### src/rtl/psec5_readout_pkg.sv
// Shared constants, state type and byte-select helper for the per-channel
// readout serializers that sit behind the SPI register interface.
package psec5_readout_pkg;

  localparam int NUM_REGS = 7;
  localparam int REG_W    = 8;
  localparam int SEL_W    = 3;
  localparam int NUM_CH   = 8;
  localparam int CNT_W    = $clog2(REG_W);

  localparam logic [SEL_W-1:0] SEL_INVALID = 3'b111;

  typedef enum logic {
    IDLE,
    SHIFT
  } state_e;

  // Out-of-range indices yield zero so an invalid select shifts out a blank frame.
  function automatic logic [REG_W-1:0] byte_sel(
    input logic [NUM_REGS*REG_W-1:0] vec,
    input logic [SEL_W-1:0]          idx
  );
    logic [REG_W-1:0] result;
    result = '0;
    for (int k = 0; k < NUM_REGS; k++) begin
      if (idx == SEL_W'(k)) begin
        result = vec[k*REG_W +: REG_W];
      end
    end
    return result;
  endfunction

endpackage

### src/rtl/cnt_ser.sv
// One channel's readout serializer: snapshots the channel bytes on load and
// shifts the selected byte out MSB-first, reloading at each byte boundary.
module cnt_ser
  import psec5_readout_pkg::*;
(
  input  logic                      sclk,
  input  logic                      rstn,
  input  logic                      load,
  input  logic [SEL_W-1:0]          select_reg,
  input  logic [NUM_REGS*REG_W-1:0] data_in,
  output logic                      serial_out,
  output logic                      busy,
  output logic                      byte_done,
  output logic                      snap_valid
);

  localparam logic [CNT_W-1:0] LAST_BIT = CNT_W'(REG_W - 1);

  state_e                    state_q;
  logic [NUM_REGS*REG_W-1:0] snapshot_q;
  logic [REG_W-1:0]          shift_q;
  logic [CNT_W-1:0]          bit_cnt_q;
  logic                      snap_valid_q;

  // data_in is only sampled on the IDLE->SHIFT edge; every later byte comes from the snapshot.
  always_ff @(posedge sclk or negedge rstn) begin
    if (!rstn) begin
      state_q      <= IDLE;
      snapshot_q   <= '0;
      shift_q      <= '0;
      bit_cnt_q    <= '0;
      snap_valid_q <= 1'b0;
    end else begin
      case (state_q)
        IDLE: begin
          if (load) begin
            snapshot_q   <= data_in;
            shift_q      <= byte_sel(data_in, select_reg);
            bit_cnt_q    <= '0;
            snap_valid_q <= 1'b1;
            state_q      <= SHIFT;
          end
        end
        SHIFT: begin
          if (!load) begin
            state_q      <= IDLE;
            shift_q      <= '0;
            bit_cnt_q    <= '0;
            snap_valid_q <= 1'b0;
          end else if (bit_cnt_q == LAST_BIT) begin
            shift_q   <= byte_sel(snapshot_q, select_reg);
            bit_cnt_q <= '0;
          end else begin
            shift_q   <= {shift_q[REG_W-2:0], 1'b0};
            bit_cnt_q <= bit_cnt_q + 1'b1;
          end
        end
        default: state_q <= IDLE;
      endcase
    end
  end

  assign serial_out = shift_q[REG_W-1];
  assign busy       = (state_q == SHIFT);
  assign byte_done  = (state_q == SHIFT) && (bit_cnt_q == LAST_BIT);
  assign snap_valid = snap_valid_q;

endmodule

### config.mk
export PLATFORM = asap7
export DESIGN_NAME = cnt_ser
export DESIGN_NICKNAME = d
export VERILOG_FILES = /design/src/rtl/psec5_readout_pkg.sv /design/src/rtl/cnt_ser.sv
export SDC_FILE = /design/constraint.sdc
export NUM_CORES = 1
export LEC_CHECK = 0
export BUFFER_PORTS_ARGS = -buffer_cell BUFx2_ASAP7_75t_R
export CORE_ASPECT_RATIO = 1.25
export CORE_MARGIN = 1
export CORE_UTILIZATION = 50
export CORNER = WC
export DETAILED_ROUTE_END_ITERATION = 8
export PLACE_DENSITY = 0.75
export SYNTH_ARGS = -nofsm -noshare
export SYNTH_HDL_FRONTEND = slang
export SYNTH_SLANG_ARGS = --single-unit
### constraint.sdc
# times in ps, capacitances in fF
create_clock -name sclk -period 420 [get_ports sclk]
set_input_delay 84 -clock sclk [delete_from_list [all_inputs] [get_ports sclk]]
set_output_delay 84 -clock sclk [all_outputs]
set_load 2 [all_outputs]
# ---- Word level (Yosys, flattened, before mapping)
# Index checks and enable logic that the tools add are counted.
dict set report classes {
  addsub 1
  n_eq_ne 9
  mux 26
  n_bitwise 1
  reduce_logical 4
}
# cell count
set op_table {}
lappend op_table {{two-way mux 8 bit} 17}
lappend op_table {{one-hot mux 8 bit (2 select lines)} 1}
lappend op_table {{== test 3 bit, second input constant} 4}
lappend op_table {{two-way mux 3 bit} 3}
lappend op_table {{== test 3 x 2 -> 1 bit, second input constant} 2}
lappend op_table {{one-hot mux 3 bit (2 select lines)} 1}
lappend op_table {{inequality test 2 bit, second input constant} 2}
lappend op_table {{AND reduction 2 bit} 2}
lappend op_table {{adder 3 x 1 -> 3 bit, second input constant} 1}
lappend op_table {{== test 3 x 1 -> 1 bit, second input constant} 1}
lappend op_table {{logical NOT 3 bit} 1}
lappend op_table {{two-way mux 1 bit} 3}
lappend op_table {{one-hot mux 1 bit (2 select lines)} 1}
lappend op_table {{logical AND 1 bit} 1}
lappend op_table {{NOT 1 bit} 1}
dict set report totals {
  regBits 69
  input_bits 62
  output_inout_bits 4
  elab_cells 46
}

# ---- Longest topological paths before layout
# Gate-level depths: netlist (run 1).
dict set report logic_depth {
  ltp_word 11
  depth_mapped 7
  ltp_nobuf 5
}

# ---- Worst setup path before layout (run 1)
# Ideal clock, no wire load.
dict set report synth_timing {
  path_kind {register to register}
  start {register bit_cnt_q[0]}
  end {register shift_q[7]}
  setup_time_ps 37.1
  t_arrival_ps 365.5
  required_ps 382.9
  slack_ps 17.5
  stages_incl_launch_ff 6
  path_buffers 0
  synth_period_minus_slack_ps 402.5
  cell_sequence {DFFASRHQNx1 -> OR3x1 -> OR3x1 -> AO211x2 -> OA211x2 -> OAI21x1}
}
dict set report synth_via {
  elab_chain_cells 4
}
# item line
set synth_rtl {}
lappend synth_rtl {{start: declaration} cnt_ser.sv:22} ;# logic [CNT_W-1:0] bit_cnt_q;
lappend synth_rtl {{start signal: assignment} cnt_ser.sv:55} ;# bit_cnt_q <= bit_cnt_q + 1'b1;
lappend synth_rtl {{== test 3 bit} cnt_ser.sv:50} ;# end else if (bit_cnt_q == LAST_BIT) begin
lappend synth_rtl {{two-way mux 8 bit} cnt_ser.sv:50}
lappend synth_rtl {{two-way mux 8 bit} cnt_ser.sv:45} ;# if (!load) begin
lappend synth_rtl {{one-hot mux 8 bit (2 select lines)} cnt_ser.sv:34} ;# case (state_q)
lappend synth_rtl {{end signal: assignment} cnt_ser.sv:38} ;# shift_q <= byte_sel(data_in, select_reg);
lappend synth_rtl {{end signal: assignment} cnt_ser.sv:51} ;# shift_q <= byte_sel(snapshot_q, select_reg);
lappend synth_rtl {{end signal: assignment} cnt_ser.sv:54} ;# shift_q <= {shift_q[REG_W-2:0], 1'b0};
lappend synth_rtl {{end: declaration} cnt_ser.sv:21} ;# logic [REG_W-1:0] shift_q;
# No other way between the ends.
# A chain may end at the register's enable or synchronous reset.

# ---- Final worst setup path (run 1)
dict set report layout_timing {
  start {register bit_cnt_q[0]}
  end {output byte_done}
}
dict set report layout_via {
  elab_chain_cells 2
}
# item line
set layout_rtl {}
lappend layout_rtl {{== test 3 bit} cnt_ser.sv:65} ;# assign byte_done = (state_q == SHIFT) && (bit_cnt_q == LAST_BIT);
lappend layout_rtl {{logical AND 1 bit} cnt_ser.sv:65}
lappend layout_rtl {{end: declaration} cnt_ser.sv:13} ;# output logic byte_done,
# No other way between the ends.

==> impl_metrics.tcl, run 1 <==
set metrics [dict create \
    cts_buffer_depth 2 \
    synth_ff_type "DFFASRHQNx1" \
    cts-root-buf "BUFx4" \
    setup_viol 0 \
    num_io_pins 66 \
    area_growth_pct 21.50 \
    track_usage 0.1118 \
    reg2reg_to "shift_q[7]" \
    powerDensity_nw_per_um2 5021 \
    netlist_area_sq_um 60.14 \
    synth_cell_types 33 \
    multi_input_area_sq_um 29.39 \
    nFillCells 651 \
    path_cells "OR3x1 > NOR2x1 > BUFx2" \
    crit-reg2reg-launch "bit_cnt_q[0]" \
    grt_pass1_wl_microns 2338 \
    cp_num_buf_inv 1 \
    cp-start-kind "register" \
    die_x_microns 11.81 \
    seqCellArea_sq_um 26.16 \
    fin_nets 648 \
    maxSlewHeadroom 0.4784 \
    yosysMostFrequentCell "AO21x1" \
    worstSetupEndpointType "output port" \
    finalMaxSlewViolations 0 \
    crit_slowest_cell "DFFASRHQNx1" \
    drt_iter0_drc 189 \
    path_class "reg -> out" \
    cp_max_fo 5 \
    via_per_inst 7.264 \
    finalCritPeriodShare 0.9566 \
    worst_slew_pin_slew_ps 166.9 \
    fmax_mhz 2489 \
    finalHoldViolCount 0 \
    power_leakage_nw 666.8 \
    clock-sinks 69 \
    overflow 0 \
    p_total_w 0.0003669 \
    firstDrtPassIters 4 \
    first_global_vias 4621 \
    ant_nets 0 \
    cts-buffers-inserted 9 \
    coreArea_sq_um 118.8 \
    clk_latency_ps 93 \
    synth.area.top_cells "DFFASRHQNx1 (43%), AO21x1 (12%), NOR2x1 (7.0%)" \
    syn_area_per_cell_sq_um 0.1367 \
    cpLargestDelayFamily "flip-flops" \
    start_util 0.5064 \
    portBuffers 65 \
    clkTransAtPathRegs_ps 35 \
    arrival_ps 318 \
    status "finished, final reports clean" \
    ys_top_cells_by_count "AO21x1 (83), DFFASRHQNx1 (69), NOR2x1 (48), AND2x2 (33), INVx1 (33)" \
    vias 4947 \
    ys_seq_area_frac 0.4349 \
    synth_warnings 1 \
    grt_max_degree 34 \
    syn-instance-count 440 \
    die_area_sq_um 168.4 \
    r2r_cells 5 \
    synth_top_area_frac 0.4349 \
    drcViolationCount 0 \
    finalCriticalPeriod_ps 401.8 \
    cts_max_level 3 \
    ctsHoldBuffers 0 \
    irDropWorstVdd_uv 1634 \
    cts_tree "built" \
    critPathMaxStageDelay_ps 99 \
    min_path_type "in -> async" \
    drt_wl_total_microns 1521 \
    postSynth.asyncResetShare 1.000 \
    dp_hpwl_microns 1155 \
    cp-startpoint "bit_cnt_q[0]" \
    drive_gt1_frac 0.2944 \
    ys_ff_latch 69 \
    rsz0062_at_grt "false" \
    max_cap_viol_count 0 \
    gp_congestion 0.6674 \
    fp-row-count 45 \
    diodes 0 \
    post_drt_wl_per_cell_microns 2.233 \
    finClkSkew_ps 6.156 \
    required_ps 336 \
    die_y_microns 14.26 \
    tns_ps 0 \
    yosysTopAreaCell "DFFASRHQNx1" \
    rrSetupSlack_ps 19 \
    timing.hold.ws_ps 11.73 \
]
==> cell families after synthesis <==
group / synth area share
AO/OA/AOI/OAI: 0.2618
buffers and inverters: 0.07564
AND/OR/NAND/NOR: 0.2221
XOR/XNOR: 0.002667
adder cells (fa/ha/maj): 0.002182
flip-flops: 0.4349
other: 0.0007273
==> timing repair <==
action / CTS / global route
setup endpoints to repair: 1 / 1
endpoints found under the hold margin: 0 / 0
setup buffers: 0 / 1
gates resized for setup: 0 / 1
pin swaps: 1 / 0
==> how the worst max path moves through the flow <==
stage	endpoint	slack, ps	depth (start not counted)
after floorplan	shift_q[7]	17	5
after global placement	shift_q[5]	22	7
after detailed placement	shift_q[5]	16	7
after CTS	byte_done	11	3
after global routing	byte_done	4	3
final	byte_done	18	3
==> through the flow <==
step,cells,cell area [sq um],worst slack (ps),util
detailed placement,665,71.15,16.48,0.5991
finish,681,73.08,18.23,0.6153
global route,681,73.08,3.749,0.6153
global placement,665,71.15,21.64,0.5991
floorplan,508,63.12,17.47,-
CTS,680,72.97,10.63,0.6145
==> placed cells by master, fill, tap and decap left out, types with 4 or more instances in the layout <==
master       synthesis  routed
AND2x2              33      33
AND3x1              31      31
AO21x1              83      83
AO221x1             13      13
AO22x1               4       4
AO32x1              22      22
AOI21x1              6       6
BUFx2               24      84
BUFx4                0       9
BUFx6f               3      14
DFFASRHQNx1         69      69
INVx1               33      33
NAND2x1             23      23
NOR2x1              48      48
OA211x2              6       6
OA21x2               8       8
OR3x1                6       6
OR4x1                5       5
TIEHIx1              1      69
==> cell type report <==
type / instances / share of cell area
tie: 69 / 0.04130
inverter: 36 / 0.02235
clock inverter: 2 / 0.001995
tap: 90 / 0.03591
sequential: 69 / 0.3579
multi-input combinational: 301 / 0.4022
timing repair buffer: 100 / 0.1143
clock buffer: 14 / 0.02394
==> where the power goes <==
part / leakage, nW / switching [W] / internal (W)
registers: 159 / 0.0000128 / 0.000142
clock network: 33.0 / 0.0000543 / 0.0000614
logic: 475 / 0.0000484 / 0.0000473
total: 667 / 0.000116 / 0.000251
==> registers in the layout, summed over array words and instances, names as in the netlist <==
name,cells
bit_cnt_q,3
snap_valid,1
snapshot_q,56
shift_q,8
busy,1
==> routing by layer <==
layer  GRT usage  wire length, microns
M2        0.2367                   463
M7      0.003307                     5
M3        0.2215                   764
M4       0.02845                   172
M6             0                     0
M5       0.06056                   114
No activity file was read; power rests on OpenSTA's default activity.
==> run 2, diff against run 1 <==
CELL_PAD_IN_SITES_DETAIL_PLACEMENT = 0   (was default)
CELL_PAD_IN_SITES_GLOBAL_PLACEMENT = 1   (was default)
CORE_UTILIZATION = 46   (was 50)
PLACE_DENSITY = 0.84   (was 0.75)
==> run 2 against run 1 <==
Sequential share of layout area up 0.27 points. Hold slack better by 8.8 ps. Die area up 7.3%. Non-clock buffer count down 2. Largest power group unchanged. Highest routed layer is now M6.
==> impl_metrics.tcl, run 2 (synthesis results as in run 1) <==
set metrics [dict create \
    drive_gt1_frac 0.2920 \
    powerDensity_nw_per_um2 4956 \
    crit_top_cell "OR3x1" \
    overflow 0 \
    setup_viol 0 \
    regMostFlops "snapshot_q" \
    via_per_inst 6.987 \
    irDropWorstVdd_uv 1976 \
    seqCellArea_sq_um 26.16 \
    maxSlewHeadroom 0.6047 \
    num_io_pins 66 \
    gp_congestion 0.5955 \
    dp_cells 665 \
    die_x_microns 12.23 \
    r2r_cells 5 \
    layout_common_cells "BUFx2 (86), AO21x1 (83), DFFASRHQNx1 (69), TIEHIx1 (69), NOR2x1 (48)" \
    die_area_sq_um 180.8 \
    arrival_ps 471 \
    cp_max_fo 5 \
    grt_pass1_wl_microns 2318 \
    crit-reg2reg-launch "bit_cnt_q[0]" \
    clkTransAtPathRegs_ps 35 \
    rrSetupSlack_ps 11 \
    status "finished, final reports clean" \
    drcViolationCount 0 \
    start_util 0.4668 \
    final_common_cell "BUFx2" \
    cts-buffers-inserted 9 \
    area_growth_pct 20.61 \
    clock-sinks 69 \
    cts_max_level 3 \
    tns_ps 0 \
    m2_length_microns 501 \
    clk_latency_ps 92 \
    worst_slew_pin_slew_ps 126.5 \
    worstSetupEndpointType "register" \
    reg2reg_to "shift_q[7]" \
    cts_buffer_depth 2 \
    critPathMaxStageDelay_ps 100 \
    finalCriticalPeriod_ps 409.3 \
    cts_tree "built" \
    vias 4772 \
    finalMaxSlewViolations 0 \
    finalHoldViolCount 0 \
    min_path_type "in -> async" \
    firstDrtPassIters 4 \
    path_class "reg -> reg" \
    max_cap_viol_count 0 \
    diodes 0 \
    post_drt_wl_per_cell_microns 2.157 \
    dp_hpwl_microns 1117 \
    multi_input_area_sq_um 29.39 \
    cts-root-buf "BUFx4" \
    fmax_mhz 2443 \
    grt_max_degree 37 \
    first_global_vias 4529 \
    track_usage 0.1035 \
    rsz0062_at_grt "false" \
    coreArea_sq_um 128.8 \
    top_regs "snapshot_q: 56 flops, shift_q: 8 flops, bit_cnt_q: 3 flops" \
    fp-row-count 47 \
    fin_nets 646 \
    nFillCells 756 \
    ant_nets 0 \
    largest_reg_flops 56 \
    final_cells 683 \
    drt_wl_total_microns 1473 \
    route.m4.wl_microns 145 \
    routed-wl-m3_microns 753 \
    finalCritPeriodShare 0.9746 \
    required_ps 481 \
    drt_iter0_drc 121 \
    power_leakage_nw 649.1 \
    die_y_microns 14.78 \
    portBuffers 65 \
    cp-start-kind "register" \
    crit_slowest_cell "DFFASRHQNx1" \
    path_cells "OR3x1 > OR3x1 > AO211x2 > OA211x2 > OAI21x1" \
    finClkSkew_ps 6.272 \
]
-- run 2: how the worst max path moves through the flow --
stage / startpoint / end / slack, ps / depth (start not counted)
finish: bit_cnt_q[0] / shift_q[7] / 11 / 5
global placement: select_reg[1] / shift_q[3] / 21 / 6
global route: bit_cnt_q[0] / shift_q[7] / 2 / 5
detailed placement: select_reg[1] / shift_q[3] / 20 / 6
CTS: bit_cnt_q[0] / shift_q[7] / 12 / 5
floorplan: bit_cnt_q[0] / shift_q[7] / 17 / 5
-- run 2: layout make-up --
cell class                      instances  area share
Multi-Input combinational cell        301      0.4052
Sequential cell                        69      0.3606
Clock inverter                          2    0.002211
Tap cell                               94     0.03779
Inverter                               36     0.02251
Timing Repair Buffer                   98      0.1073
Tie cell                               69     0.04161
Clock buffer                           14     0.02271
-- run 2: timing repair --
| item | 4_1_cts | 5_1_grt |
|---|---|---|
| hold buffers | 0 | 1 |
| endpoints found under the hold margin | 0 | 9 |
| setup endpoints to repair | 1 | 0 |
| resized for setup | 1 | 0 |
| setup buffers | 2 | 0 |
-- run 2: stage by stage --
step / total power [W] / hold slack [ps] / cell area [sq um] / setup slack [ps] / util
floorplan: 0.0002261 / 55.75 / 63.12 / 17.47 / -
global placement: 0.0002496 / 102.7 / 70.57 / 21.27 / 0.5478
detailed placement: 0.0002504 / 101.7 / 70.57 / 19.70 / 0.5478
CTS: 0.0003598 / 1.304 / 72.46 / 12.12 / 0.5625
global route: 0.0003714 / 14.71 / 72.54 / 2.026 / 0.5630
finish: 0.0003595 / 20.56 / 72.54 / 10.69 / 0.5630
-- run 2: where the power goes --
| part | internal, W | switching (W) | total [W] |
|---|---|---|---|
| combinational | 0.0000463 | 0.0000475 | 0.0000942 |
| clock | 0.0000572 | 0.0000534 | 0.000111 |
| sequential | 0.000142 | 0.0000125 | 0.000155 |
| total | 0.000245 | 0.000113 | 0.000360 |
-- run 2: critical path, delay by kind of cell, from the launching register on --
| kind | cells | cell delay, ps |
|---|---|---|
| simple gates | 2 | 159 |
| compound gates | 3 | 118 |
| flops | 1 | 100 |
-- run 2: routing by layer --
layer,vias up,GRT usage,share of wire
M1,1761,-,-
M2,2599,0.2274,0.34
M3,350,0.2162,0.51
M4,59,0.02430,0.098
M5,3,0.03599,0.049
M6,0,0,0.00068
M7,-,0,0
==> run 3, diff against run 2 <==
MAX_ROUTING_LAYER = M5   (was default)
TNS_END_PERCENT = 30   (was default)
==> run 3 against run 2 <==
Clock skew is 0.17 ps lower. Sequential share of layout area rose by 0.11 points. Critical path depth unchanged. Sequential power hardly changed. Clock power about the same. Fmax fell by 0.27%. Sequential cell count stayed put. Hold slack improved by 1.2 ps. Final area fell by 0.30%. Non-clock buffer count down 2. Register-to-register slack about the same. Highest routed layer is now M5.
==> impl_metrics.tcl, run 3 (synthesis results as in run 1) <==
set metrics [dict create \
    p_int_w 0.0002455 \
    grt_max_degree 37 \
    p_comb_frac 0.264 \
    setup_viol 0 \
    top_regs "snapshot_q: 56 flops, shift_q: 8 flops, bit_cnt_q: 3 flops" \
    fin_nets 644 \
    path_class "reg -> reg" \
    cts_tree "built" \
    ant_nets 0 \
    switchingPower_w 0.0001124 \
    critPathMaxStageDelay_ps 99 \
    grt_busiest_layer "M2" \
    num_io_pins 66 \
    drt_wl_total_microns 1514 \
    cts_buffer_depth 2 \
    swShare 0.3135 \
    clock-sinks 69 \
    tns_ps 0 \
    rrSetupSlack_ps 10 \
    maxSlewHeadroom 0.6019 \
    post_drt_wl_per_cell_microns 2.226 \
    overflow 0 \
    first_global_vias 4497 \
    rsz0062_at_grt "false" \
    layout_common_cells "BUFx2 (84), AO21x1 (83), DFFASRHQNx1 (69), TIEHIx1 (69), NOR2x1 (48)" \
    coreArea_sq_um 128.8 \
    area_growth_pct 20.24 \
    final_common_cell "BUFx2" \
    cts-root-buf "BUFx4" \
    finalCritPeriodShare 0.9772 \
    start_util 0.4668 \
    powerDensity_nw_per_um2 4958 \
    fmax_mhz 2437 \
    nFillCells 738 \
    required_ps 480 \
    p_seq_frac 0.431 \
    dp_hpwl_microns 1146 \
    regMostFlops "snapshot_q" \
    timing.hold.ws_ps 21.78 \
    die_x_microns 12.23 \
    worst_slew_pin_slew_ps 127.4 \
    clk_latency_ps 91 \
    die_y_microns 14.78 \
    r2r_cells 5 \
    finalCriticalPeriod_ps 410.4 \
    min_path_type "in -> async" \
    track_usage 0.1357 \
    largest_reg_flops 56 \
    crit_top_cell "OR3x1" \
    via_per_inst 7.175 \
    drcViolationCount 0 \
    die_area_sq_um 180.8 \
    use_m2 0.2322 \
    cp_max_fo 5 \
    diodes 0 \
    finClkSkew_ps 6.101 \
    grt_util_m4 0.01944 \
    grt_pass1_wl_microns 2344 \
    fp-row-count 47 \
    finalHoldViolCount 0 \
    clkTransAtPathRegs_ps 34 \
    irDropWorstVdd_uv 1712 \
    max_cap_viol_count 0 \
    vias 4879 \
    drt_iter0_drc 129 \
    globalRoutem3Util 0.2216 \
    crit_slowest_cell "DFFASRHQNx1" \
    power_frac_clock 0.304 \
    power_leakage_nw 646.1 \
    gp_congestion 0.6681 \
    cp-start-kind "register" \
    firstDrtPassIters 4 \
    seqCellArea_sq_um 26.16 \
    portBuffers 65 \
    cts-buffers-inserted 9 \
    drive_gt1_frac 0.2884 \
    path_cells "OR3x1 > OR3x1 > AO211x2 > OA211x2 > OAI21x1" \
    finalMaxSlewViolations 0 \
    worstSetupEndpointType "register" \
    status "finished, final reports clean" \
    multi_input_area_sq_um 29.39 \
    reg2reg_to "shift_q[7]" \
    arrival_ps 470 \
    cts_max_level 3 \
    crit-reg2reg-launch "bit_cnt_q[1]" \
]
==> run 3: how the worst max path moves through the flow <==
stage | endpoint | startpoint
final | shift_q[7] | bit_cnt_q[1]
after global routing | shift_q[7] | bit_cnt_q[2]
after CTS | shift_q[7] | bit_cnt_q[1]
after detailed placement | shift_q[3] | select_reg[1]
after global placement | shift_q[3] | select_reg[1]
after floorplan | shift_q[7] | bit_cnt_q[0]
==> run 3: critical path, delay by kind of cell, from the launching register on <==
kind / cells / cell delay [ps]
DFF: 1 / 99
and+or+nand+nor: 2 / 160
AOI/OAI and AO/OA: 3 / 118
==> run 3: power groups by stage <==
stage / Clock, W / Sequential (W) / Combinational [W]
finish: 0.000109 / 0.000155 / 0.0000948
global route: 0.000114 / 0.000156 / 0.0000992
CTS: 0.000109 / 0.000155 / 0.0000936
detailed placement: 0 / 0.000158 / 0.0000929
global placement: 0 / 0.000158 / 0.0000920
floorplan: 0 / 0.000156 / 0.0000702
==> run 3: metal layers <==
metal  vias up  wire (microns)
M4          61             121
M2        2693             547
M3         369             776
M5           0              68
M1        1756               -
M7           -               0
M6           0               0
==> run 3: cell type report <==
cell class,instances,area share
tie cells,69,0.04173
flip-flops and latches,69,0.3617
multi-input cells,301,0.4065
inverters,36,0.02258
clock buffers,15,0.02379
well taps,94,0.03790
repair buffers,96,0.1058
==> run 3: what timing repair did <==
item / CTS / global route
endpoints found under the setup margin: 1 / 0
setup buffers: 1 / 0
hold buffers: 0 / 1
gates resized for setup: 1 / 0
endpoints found under the hold margin: 0 / 4
==> run 3: per-stage QoR <==
step / std cells / area [sq um] / utilization / power [W] / setup slack [ps]
after floorplan: 508 / 63.12 / - / 0.0002261 / 17.47
after global placement: 664 / 70.49 / 0.5472 / 0.0002497 / 16.18
after detailed placement: 664 / 70.49 / 0.5472 / 0.0002507 / 14.93
after CTS: 679 / 72.24 / 0.5608 / 0.0003578 / 11.77
after global routing: 680 / 72.32 / 0.5613 / 0.0003690 / 3.929
final: 680 / 72.32 / 0.5613 / 0.0003585 / 9.582
